[src/rtl/lock_bank_arbiter.sv]
// Two-requester round-robin front end for a bank of sticky-lockable configuration registers.
// Each accepted access runs IDLE -> EXEC -> RESP; writes to locked targets return err.
module lock_bank_arbiter #(
  parameter int unsigned NUM_REGS = 4,
  parameter int unsigned DATA_W   = 8,
  parameter int unsigned ADDR_W   = 2
) (
  input  logic                       clk,
  input  logic                       rst_n,
  input  logic                       a_valid,
  output logic                       a_ready,
  input  logic [ADDR_W-1:0]          a_addr,
  input  logic [DATA_W-1:0]          a_data,
  input  logic                       a_lock,
  output logic                       a_ack,
  output logic                       a_err,
  input  logic                       b_valid,
  output logic                       b_ready,
  input  logic [ADDR_W-1:0]          b_addr,
  input  logic [DATA_W-1:0]          b_data,
  input  logic                       b_lock,
  output logic                       b_ack,
  output logic                       b_err,
  input  logic                       lock_all,
  output logic [NUM_REGS-1:0]        locked,
  output logic [NUM_REGS*DATA_W-1:0] reg_q,
  output logic                       busy
);

  typedef enum logic [1:0] {
    IDLE = 2'd0,
    EXEC = 2'd1,
    RESP = 2'd2
  } state_t;

  state_t              state;
  state_t              state_nxt;
  logic                rr_b;
  logic                grant_a;
  logic                grant_b;
  logic                accept;
  logic                req_b;
  logic [ADDR_W-1:0]   addr_q;
  logic [DATA_W-1:0]   data_q;
  logic                lock_q;
  logic                in_range;
  logic                hit_locked;
  logic                target_locked;
  logic                wr_en;

  // Next state and combinational grant; rr_b set means B wins a tie.
  always_comb begin
    state_nxt = state;
    grant_a   = 1'b0;
    grant_b   = 1'b0;
    case (state)
      IDLE: begin
        if (a_valid && (!b_valid || !rr_b)) begin
          grant_a = 1'b1;
        end else if (b_valid) begin
          grant_b = 1'b1;
        end
        if (grant_a || grant_b) state_nxt = EXEC;
      end
      EXEC:    state_nxt = RESP;
      RESP:    state_nxt = IDLE;
      default: state_nxt = IDLE;
    endcase
  end

  assign accept  = grant_a | grant_b;
  assign a_ready = grant_a;
  assign b_ready = grant_b;
  assign busy    = (state != IDLE);

  // Out-of-range addresses are treated as permanently locked.
  always_comb begin
    in_range   = 1'b0;
    hit_locked = 1'b0;
    for (int i = 0; i < NUM_REGS; i++) begin
      if (addr_q == ADDR_W'(i)) begin
        in_range   = 1'b1;
        hit_locked = locked[i];
      end
    end
    target_locked = lock_all | ~in_range | hit_locked;
    wr_en         = (state == EXEC) && !target_locked;
  end

  always_ff @(posedge clk or negedge rst_n) begin
    if (!rst_n) begin
      state  <= IDLE;
      rr_b   <= 1'b0;
      req_b  <= 1'b0;
      addr_q <= '0;
      data_q <= '0;
      lock_q <= 1'b0;
      a_ack  <= 1'b0;
      a_err  <= 1'b0;
      b_ack  <= 1'b0;
      b_err  <= 1'b0;
    end else begin
      state <= state_nxt;
      a_ack <= 1'b0;
      a_err <= 1'b0;
      b_ack <= 1'b0;
      b_err <= 1'b0;
      if (accept) begin
        req_b  <= grant_b;
        addr_q <= grant_b ? b_addr : a_addr;
        data_q <= grant_b ? b_data : a_data;
        lock_q <= grant_b ? b_lock : a_lock;
        rr_b   <= grant_a;
      end
      // Response flags land on the EXEC->RESP edge and live for the RESP cycle only.
      if (state == EXEC) begin
        a_ack <= !req_b && !target_locked;
        a_err <= !req_b &&  target_locked;
        b_ack <=  req_b && !target_locked;
        b_err <=  req_b &&  target_locked;
      end
    end
  end

  // Register bank and sticky locks; lock_all is honoured at every edge in any state.
  always_ff @(posedge clk or negedge rst_n) begin
    if (!rst_n) begin
      locked <= '0;
      reg_q  <= '0;
    end else begin
      for (int i = 0; i < NUM_REGS; i++) begin
        if (wr_en && (addr_q == ADDR_W'(i))) begin
          reg_q[i*DATA_W +: DATA_W] <= data_q;
          if (lock_q) locked[i] <= 1'b1;
        end
        if (lock_all) locked[i] <= 1'b1;
      end
    end
  end

endmodule

[config.mk]
export PLATFORM = asap7
export DESIGN_NAME = lock_bank_arbiter
export DESIGN_NICKNAME = d
export VERILOG_FILES = /design/src/rtl/lock_bank_arbiter.sv
export SDC_FILE = /design/constraint.sdc
export NUM_CORES = 1
export LEC_CHECK = 0
export CAP_MARGIN = 20
export CORE_ASPECT_RATIO = 1.4
export CORE_UTILIZATION = 30
export CORNER = BC
export DETAILED_ROUTE_END_ITERATION = 10
export DONT_BUFFER_PORTS = 1
export GPL_ROUTABILITY_DRIVEN = 1
export GPL_TIMING_DRIVEN = 1
export MAX_ROUTING_LAYER = M5
export PLACE_DENSITY = 0.57
export SETUP_SLACK_MARGIN = 30.0
export SLEW_MARGIN = 20
export SYNTH_ARGS = -nofsm -noshare
export SYNTH_HDL_FRONTEND = slang
export SYNTH_SLANG_ARGS = --single-unit
[constraint.sdc]
# times in ps, capacitances in fF
create_clock -name clk -period 280 [get_ports clk]
set_input_delay 84 -clock clk [delete_from_list [all_inputs] [get_ports clk]]
set_output_delay 84 -clock clk [all_outputs]
set_load 5 [all_outputs]
==> results of run 1 <==
[timing repair]
action / in CTS / in global routing
setup buffers: 0 / 1
gates resized for setup: 0 / 0
endpoints found under the setup margin: 0 / 2
[final cells by class]
class                           count  area share, %
Clock inverter                      1         0.2043
Tap cell                           98          6.673
Tie cell                           55          5.618
Clock buffer                        5          1.192
Inverter                           50          5.209
Multi-Input combinational cell    122          31.66
Timing Repair Buffer                3         0.7491
Sequential cell                    55          48.69
[routing by layer]
metal	vias to the layer above	wire (um)	global-route usage, %	share of wire (%)
M1	844	-	-	-
M2	1304	272	11.21	34
M3	125	422	12.23	52
M4	48	52	2.016	6.5
M5	0	59	2.571	7.3
M6	0	0	-	0
M7	-	0	-	0
[power groups by stage]
stage | Clock, W | Sequential, W | Combinational (W)
floorplan | 0 | 0.000444 | 0.000340
global placement | 0 | 0.000493 | 0.000294
detailed placement | 0 | 0.000494 | 0.000296
CTS | 0.000140 | 0.000485 | 0.000297
global route | 0.000148 | 0.000483 | 0.000326
finish | 0.000136 | 0.000475 | 0.000309
[registers in the layout, indices dropped and copies added, names as in the netlist]
signal,flops
a_ack,1
a_err,1
addr_q,2
b_ack,1
b_err,1
data_q,8
lock_q,1
locked,4
reg_q,32
req_b,1
rr_b,1
state,2
[critical path, delay by kind of cell, from the launching register on]
kind	cells	cell delay, ps
flip-flops	1	46
AND/OR/NAND/NOR	2	50
buffers and inverters	1	11
[worst max path at each step]
stage / startpoint / end / slack (ps) / depth (start not counted)
floorplan: a_valid / b_ready / 51 / 3
global placement: b_valid / a_ready / 66 / 2
detailed placement: b_valid / a_ready / 66 / 2
CTS: state[1] / a_ready / 33 / 1
global route: rr_b / a_ready / 35 / 3
finish: rr_b / a_ready / 44 / 3
[cell usage in the layout (no fill, tap or decap), types with 2 or more instances in the layout]
cell type    synthesis  layout
DFFASRHQNx1         55      55
OA211x2              2       2
AND4x1               5       5
TIEHIx1              1      55
NOR2x1              12      12
AND4x2               2       2
INVx1               49      49
OR5x1                2       2
NAND2x2              3       3
BUFx3                5       2
AO21x1               2       2
AND5x2               2       2
OA21x2               8       8
BUFx4                0       5
AOI21x1             32      32
AND3x1              27      27
INVx4                1       2
AO221x1             11      11
OR3x1                4       4
NAND2x1              5       5
[metrics by stage]
stage	std cells	worst slack, ps	total power, W	utilization, %
3_5_place_dp	382	66.21	0.0007899	33.46
5_1_grt	389	34.80	0.0009570	34.06
6_report	389	43.54	0.0009201	34.06
4_1_cts	388	33.33	0.0009213	33.94
2_1_floorplan	294	51.32	0.0007842	-
3_3_place_gp	382	65.80	0.0007871	33.46
[cell families after synthesis]
family / count (synthesis) / share of synthesized area, %
simple gates: 64 / 16.82
buf+inv: 62 / 9.878
compound gates: 58 / 18.65
flops: 55 / 54.54
other cells: 1 / 0.1144
==> qor.csv, run 1 <==
stage,metric,value,unit
routing,num_vias,2321,
synthesis,synth_common_cells,"55 x DFFASRHQNx1, 49 x INVx1, 32 x AOI21x1",
cts,clkLatencyLatePin,44,ps
synthesis,synth.top_cell.area_share,54.54,%
timing,fin_skew,3.254,ps
cells_and_area,ff_latch_area,20.85,um2
timing,final-setup-viol-count,0,
timing,min_period,236.5,ps
cts,cts_buffer_depth,2,
grt,grt_max_degree,56,
synthesis,ys_ff_latch,55,
routing,avgRoutedWirePerCell,2.072,um
timing,tightestPinTransition,99.02,ps
grt,grt_usage,7.488,%
cells_and_area,drive_gt1_share,10.65,%
routing,totalWireLength,806,um
grt,grt-ovfl-total,0,
routing,vias_per_cell,5.967,
timing,rsz0062_at_grt,no,
setup_path,startpoint_type,register,
power_and_ir_drop,power_frac_clock,14.8,%
setup_path,path_max_fanout,2,
synthesis,synthCells,240,
power_and_ir_drop,powerDensity,21490,nW/um2
timing,hold_viol_final,0,
setup_path,max_stage_delay,46,ps
power_and_ir_drop,power_frac_comb,33.6,%
floorplanning,pin_count,70,
timing,max_freq,4229,MHz
placed_design,dp_hpwl,620.2,um
floorplanning,die_height,15.36,um
power_and_ir_drop,leakagePower,19.40,nW
power_and_ir_drop,p_sw,0.0004010,W
cells_and_area,design_area,42.82,um2
floorplanning,core-area,125.7,um2
floorplanning,die_area,177.2,um2
synthesis,yosysMostFrequentCell,DFFASRHQNx1,
routing,drtAntennaViolNets,0,
cts,clk_pin_slew,21,ps
placed_design,portBuffers,0,
setup_path,cp_slowest_cell,DFFASRHQNx1,
setup_path,r2r_slack,71,ps
timing,fin_tns_setup,0,ps
routing,drtPass1Iterations,4,
timing,slew_headroom,69.06,%
power_and_ir_drop,p_int,0.0005191,W
timing,holdWs,19.81,ps
synthesis,synthFlopType,DFFASRHQNx1,
setup_path,crit_type,register to primary output,
placed_design,placedInstanceArea,42.08,um2
cts,ctsHoldBuffers,0,
floorplanning,rows,49,
power_and_ir_drop,irDropWorstVdd,4309,uV
cells_and_area,num-fill-cells,622,
floorplanning,die_x,11.54,um
synthesis,ys_types,27,
cts,cts_buffers,5,
cells_and_area,nets,319,
setup_path,arrival,152,ps
synthesis,syn_area,38.23,um2
setup_path,rr_worst_depth,4,
hold_path,worst_hold_path_type,primary input to async pin,
cts,cts.sinks,55,
setup_path,timing.rr.end,reg_q[2],
synthesis,ys_async_sr_fraction,100.0,%
synthesis,synth_warnings,1,
grt,grt_pass1_vias,2254,
setup_path,critPathRequiredTime,196,ps
cts,cts_tree,built,
setup_path,end_kind,primary output,
cells_and_area,syn_to_final_growth,12.01,%
routing,drc,0,
synthesis,synth_top_area_cell,DFFASRHQNx1,
timing,finalCritPeriodShare,84.45,%
outcome,outcome,finished clean,
power_and_ir_drop,swShare,43.58,%
cts,cts-root-buf,BUFx4,
timing,drv_slew,0,
cells_and_area,antenna_cells,0,
cells_and_area,multi_input_area,13.56,um2
run,drv_cap,0,
synthesis,synth_area_leaders,"DFFASRHQNx1 55%, AOI21x1 9.8%, AND3x1 6.2%",
setup_path,crit_chain,INVx1 > NAND2x1 > AND4x1,
floorplanning,start_util,30.40,%
routing,drt_iter0_markers,117,
setup_path,r2r-start,addr_q[1],
cts,htreeDepth,2,
grt,grt_pass1_wl,1251,um
synthesis,synth_seq_area_share,54.54,%
placed_design,gp_congestion,0.5321,
power_and_ir_drop,seq_power_share,51.6,%
synthesis,avgSynthCellArea,0.1593,um2
(Power assumes the default switching activity.)
==> run 2, diff against run 1 <==
==> constraint.sdc (replaced) <==
# times in ps, capacitances in fF
create_clock -name clk -period 240 [get_ports clk]
set_input_delay 72 -clock clk [delete_from_list [all_inputs] [get_ports clk]]
set_output_delay 72 -clock clk [all_outputs]
set_load 5 [all_outputs]
==> qor.csv, run 2 (synthesized netlist as in run 1, its figures left out) <==
stage,metric,value,unit
setup_path,startpoint_type,register,
cts,clkLatencyLatePin,45,ps
power_and_ir_drop,leakagePower,20.29,nW
setup_path,max_stage_delay,47,ps
floorplanning,rows,49,
timing,finalCritPeriodShare,91.27,%
grt,gr-usage-m3,11.87,%
cells_and_area,final_cell_mix,"55 x DFFASRHQNx1, 55 x TIEHIx1, 49 x INVx1",
cells_and_area,syn_to_final_growth,14.38,%
routing,m4WireLength,58,um
setup_path,path_max_fanout,2,
hold_path,worst_hold_path_type,primary input to async pin,
setup_path,arrival,147,ps
grt,grt_pass1_wl,1226,um
timing,final-setup-viol-count,0,
outcome,outcome,finished clean,
timing,slew_headroom,72.95,%
cells_and_area,drive_gt1_share,13.18,%
grt,grt_usage,7.332,%
timing,min_period,219.0,ps
placed_design,dp_hpwl,630,um
timing,fin_tns_setup,0,ps
grt,grt_pass1_vias,2208,
cts,clk_pin_slew,23,ps
grt,grt_max_degree,56,
setup_path,cp_slowest_cell,DFFASRHQNx1,
routing,drt_iter0_markers,79,
timing,fin_skew,3.357,ps
floorplanning,pin_count,70,
grt,grt_use_m4,1.904,%
routing,avgRoutedWirePerCell,2.041,um
routing,totalWireLength,804,um
cts,cts_buffer_depth,2,
routing,vias_per_cell,6.020,
cells_and_area,design_area,43.73,um2
cells_and_area,largest-register,reg_q,
cts,cts_buffers,5,
run,drv_cap,0,
grt,use_m2,10.93,%
power_and_ir_drop,irDropWorstVdd,6631,uV
floorplanning,die_x,11.54,um
floorplanning,start_util,30.40,%
cells_and_area,antenna_cells,0,
placed_design,gp_congestion,0.5319,
routing,drtPass1Iterations,4,
cells_and_area,num-fill-cells,616,
timing,drv_slew,0,
floorplanning,die_area,177.2,um2
setup_path,end_kind,primary output,
routing,num_vias,2372,
placed_design,placedInstanceArea,42.17,um2
power_and_ir_drop,powerDensity,26770,nW/um2
cts,ctsHoldBuffers,0,
routing,drc,0,
floorplanning,core-area,125.7,um2
timing,rsz0062_at_grt,yes,
grt,grt-ovfl-total,0,
setup_path,crit_chain,INVx1 > NAND2x1 > AND4x2,
cells_and_area,reg_top3,"reg_q: 32 flops, data_q: 8 flops, locked: 4 flops",
grt,busiest_layer,M3,
cts,cts_tree,built,
cells_and_area,largest_register_ffs,32,
floorplanning,die_height,15.36,um
cells_and_area,post-route-util,34.78,%
routing,drtAntennaViolNets,0,
setup_path,critPathRequiredTime,168,ps
timing,hold_viol_final,0,
cts,htreeDepth,2,
placed_design,portBuffers,0,
cts,cts.sinks,55,
cts,cts-root-buf,BUFx4,
routing,wl_m2,273,um
timing,max_freq,4565,MHz
setup_path,crit_type,register to primary output,
routing,dr_wl_m3,410,um
timing,tightestPinTransition,86.57,ps
cells_and_area,nets,322,
run 2: cell types whose count changed in the layout (fill, tap and decap cells not counted):
| cell | previous run | this run |
|---|---|---|
| BUFx12 | 0 | 3 |
| AND4x1 | 5 | 3 |
| NAND2x1 | 5 | 4 |
| BUFx3 | 2 | 6 |
| AND4x2 | 2 | 4 |
| BUFx6f | 1 | 0 |
| NAND2x2 | 3 | 4 |
| INVx4 | 2 | 1 |
run 2: area by class of cell:
class	instances	area, um2	area share, %
Tap cell	98	2.858	6.536
Multi-Input combinational cell	122	13.65	31.21
Tie cell	55	2.406	5.502
Inverter	50	2.231	5.102
Clock buffer	8	1.210	2.768
Timing Repair Buffer	6	0.5249	1.200
Sequential cell	55	20.85	47.68
run 2: routing by layer:
metal / up-vias / share of wire, %
M5: 0 / 7.7
M1: 852 / -
M7: - / 0
M2: 1308 / 34
M4: 47 / 7.2
M6: 0 / 0
M3: 165 / 51
run 2: report_power, final:
group	switching, W	internal, W	leakage [nW]
Clock	0.000110	0.000135	1.07
Combinational	0.000245	0.000134	12.4
Sequential	0.000119	0.000428	6.78
run 2: path summary, 6_finish.rpt:
check                           from         to  slack (ps)  depth (start not counted)
max                             rr_b    a_ready          21                          3
min                            rst_n  reg_q[28]           6                          0
max reg2reg                addr_q[1]   reg_q[0]          39                          4
min reg2reg                 reg_q[5]   reg_q[5]          40                          1
max in group asynchronous      rst_n  reg_q[15]         209                          0
min in group clk           a_data[4]  data_q[4]          27                          1
run 2: worst max-delay path: cells and delay by family (launching register included):
family / cells / cell delay, ps
flip-flops: 1 / 47
AND/OR/NAND/NOR: 2 / 44
buffers and inverters: 1 / 12
run 2: per-stage QoR:
stage          setup slack (ps)   power, W  instances  hold WS [ps]
2_1_floorplan             35.32  0.0009150        294         38.08
3_3_place_gp              49.05  0.0009173        383         39.26
3_5_place_dp              46.04  0.0009226        383         39.75
4_1_cts                   19.35   0.001167        392         5.816
5_1_grt                   14.19   0.001210        394         4.291
6_report                  20.95   0.001171        394         6.105
run 2: repair_timing:
action / CTS / global route
gates resized for setup: 2 / 1
setup endpoints to repair: 3 / 3
setup buffers: 1 / 2
pin swaps: 3 / 0
==> run 3, diff against run 2 <==
--- a/config.mk
+++ b/config.mk
@@ -15,7 +15,7 @@
 export GPL_TIMING_DRIVEN = 1
 export MAX_ROUTING_LAYER = M5
 export PLACE_DENSITY = 0.57
-export SETUP_SLACK_MARGIN = 30.0
+export SETUP_SLACK_MARGIN = 2.0
 export SLEW_MARGIN = 20
 export SYNTH_ARGS = -nofsm -noshare
 export SYNTH_HDL_FRONTEND = slang
==> qor.csv, run 3 (synthesized netlist as in run 1, its figures left out) <==
stage,metric,value,unit
setup_path,critPathTopFamily,simple AND/OR/NAND/NOR gates,
floorplanning,die_height,15.36,um
setup_path,crit_type,register to primary output,
cts,ctsHoldBuffers,0,
routing,dr_wl_m3,407,um
hold_path,worst_hold_path_type,primary input to async pin,
timing,rsz0062_at_grt,no,
routing,drtPass1Iterations,4,
placed_design,dp_hpwl,630,um
timing,setup_slack,15.96,ps
cts,cts-root-buf,BUFx4,
grt,grt_pass1_wl,1226,um
setup_path,rr_worst_depth,4,
setup_path,crit_buf_inv,1,
timing,tightestPinTransition,86.36,ps
setup_path,path_depth,3,
cts,cts_buffer_depth,2,
cts,cts.sinks,55,
cts,clkLatencyLatePin,44,ps
setup_path,crit_chain,INVx1 > NAND2x1 > AND4x1,
floorplanning,start_util,30.40,%
placed_design,portBuffers,0,
run,drv_cap,0,
routing,wl_m2,277,um
cts,cts_buffers,5,
cells_and_area,largest-register,reg_q,
setup_path,max_stage_delay,47,ps
setup_path,r2r-start,addr_q[1],
floorplanning,core-area,125.7,um2
routing,m4WireLength,53,um
timing,max_freq,4463,MHz
setup_path,critPathRequiredTime,168,ps
timing,fin_skew,3.259,ps
routing,drc,0,
setup_path,arrival,152,ps
routing,avgRoutedWirePerCell,2.041,um
timing,holdWs,6.224,ps
power_and_ir_drop,leakagePower,20.09,nW
outcome,outcome,finished clean,
cts,htreeDepth,2,
routing,totalWireLength,800,um
power_and_ir_drop,irDropWorstVdd,6543,uV
routing,drt_iter0_markers,73,
cells_and_area,largest_register_ffs,32,
power_and_ir_drop,powerDensity,26620,nW/um2
floorplanning,rows,49,
floorplanning,die_area,177.2,um2
timing,slew_headroom,73.01,%
cells_and_area,num-fill-cells,617,
grt,grt_pass1_vias,2205,
timing,finalCritPeriodShare,93.35,%
cells_and_area,drive_gt1_share,11.56,%
setup_path,timing.rr.end,reg_q[21],
setup_path,path_max_fanout,2,
cells_and_area,multi_input_area,13.56,um2
cts,cts_tree,built,
grt,grt_usage,7.327,%
setup_path,cp_slowest_cell,DFFASRHQNx1,
timing,drv_slew,0,
placed_design,gp_congestion,0.5319,
cts,clk_pin_slew,23,ps
routing,vias_per_cell,5.954,
setup_path,startpoint_type,register,
routing,num_vias,2334,
grt,grt-ovfl-total,0,
timing,fin_tns_setup,0,ps
timing,hold_viol_final,0,
timing,final-setup-viol-count,0,
floorplanning,pin_count,70,
floorplanning,die_x,11.54,um
cells_and_area,final_cell_mix,"55 x DFFASRHQNx1, 55 x TIEHIx1, 49 x INVx1",
routing,drtAntennaViolNets,0,
cells_and_area,nets,320,
setup_path,r2r_slack,40,ps
cells_and_area,reg_top3,"reg_q: 32 flops, data_q: 8 flops, locked: 4 flops",
setup_path,end_kind,primary output,
cells_and_area,syn_to_final_growth,13.84,%
cells_and_area,antenna_cells,0,
placed_design,dp_slack,46.04,ps
cells_and_area,ff_latch_area,20.85,um2
grt,grt_max_degree,56,
timing,min_period,224.0,ps
==> run 3: timing repair <==
item	4_1_cts	5_1_grt
setup endpoints to repair	0	1
setup buffers	0	1
gates resized for setup	0	0
==> run 3: area by class of cell <==
class / count / share of cell area [%]
Clock buffer: 8 / 2.781
Inverter: 50 / 5.126
Multi-Input combinational cell: 122 / 31.16
Sequential cell: 55 / 47.91
Tap cell: 98 / 6.566
Tie cell: 55 / 5.528
Timing Repair Buffer: 4 / 0.9380
==> run 3: per-stage QoR <==
step	utilization [%]	power [W]	std cells	instance area, um2
detailed placement	33.53	0.0009226	383	42.17
CTS	34.50	0.001161	391	43.38
global route	34.61	0.001199	392	43.52
floorplan	-	0.0009150	294	40.59
global placement	33.53	0.0009173	383	42.17
finish	34.61	0.001159	392	43.52
==> run 3: worst max-delay path by stage <==
stage                     slack [ps]      start        end
after floorplan                   35    a_valid    b_ready
after global placement            49  addr_q[1]  reg_q[15]
after detailed placement          46  addr_q[1]   reg_q[8]
after CTS                          6   state[1]    a_ready
after global routing               8       rr_b    a_ready
final                             16       rr_b    a_ready
==> run 3: routing by layer <==
metal  GRT usage, %  part of all wire, %  up-vias
M1                -                    -      848
M2            10.97                   35     1306
M3            11.81                   51      132
M4            1.904                  6.6       48
M5            2.784                  7.8        0
M6                -                    0        0
M7                -                    0        -
==> run 3: report_power, final <==
group,switching [W],internal (W),total (W)
Sequential,0.000115,0.000429,0.000544
Combinational,0.000244,0.000127,0.000371
Clock,0.000109,0.000134,0.000243
Total,0.000468,0.000690,0.00116
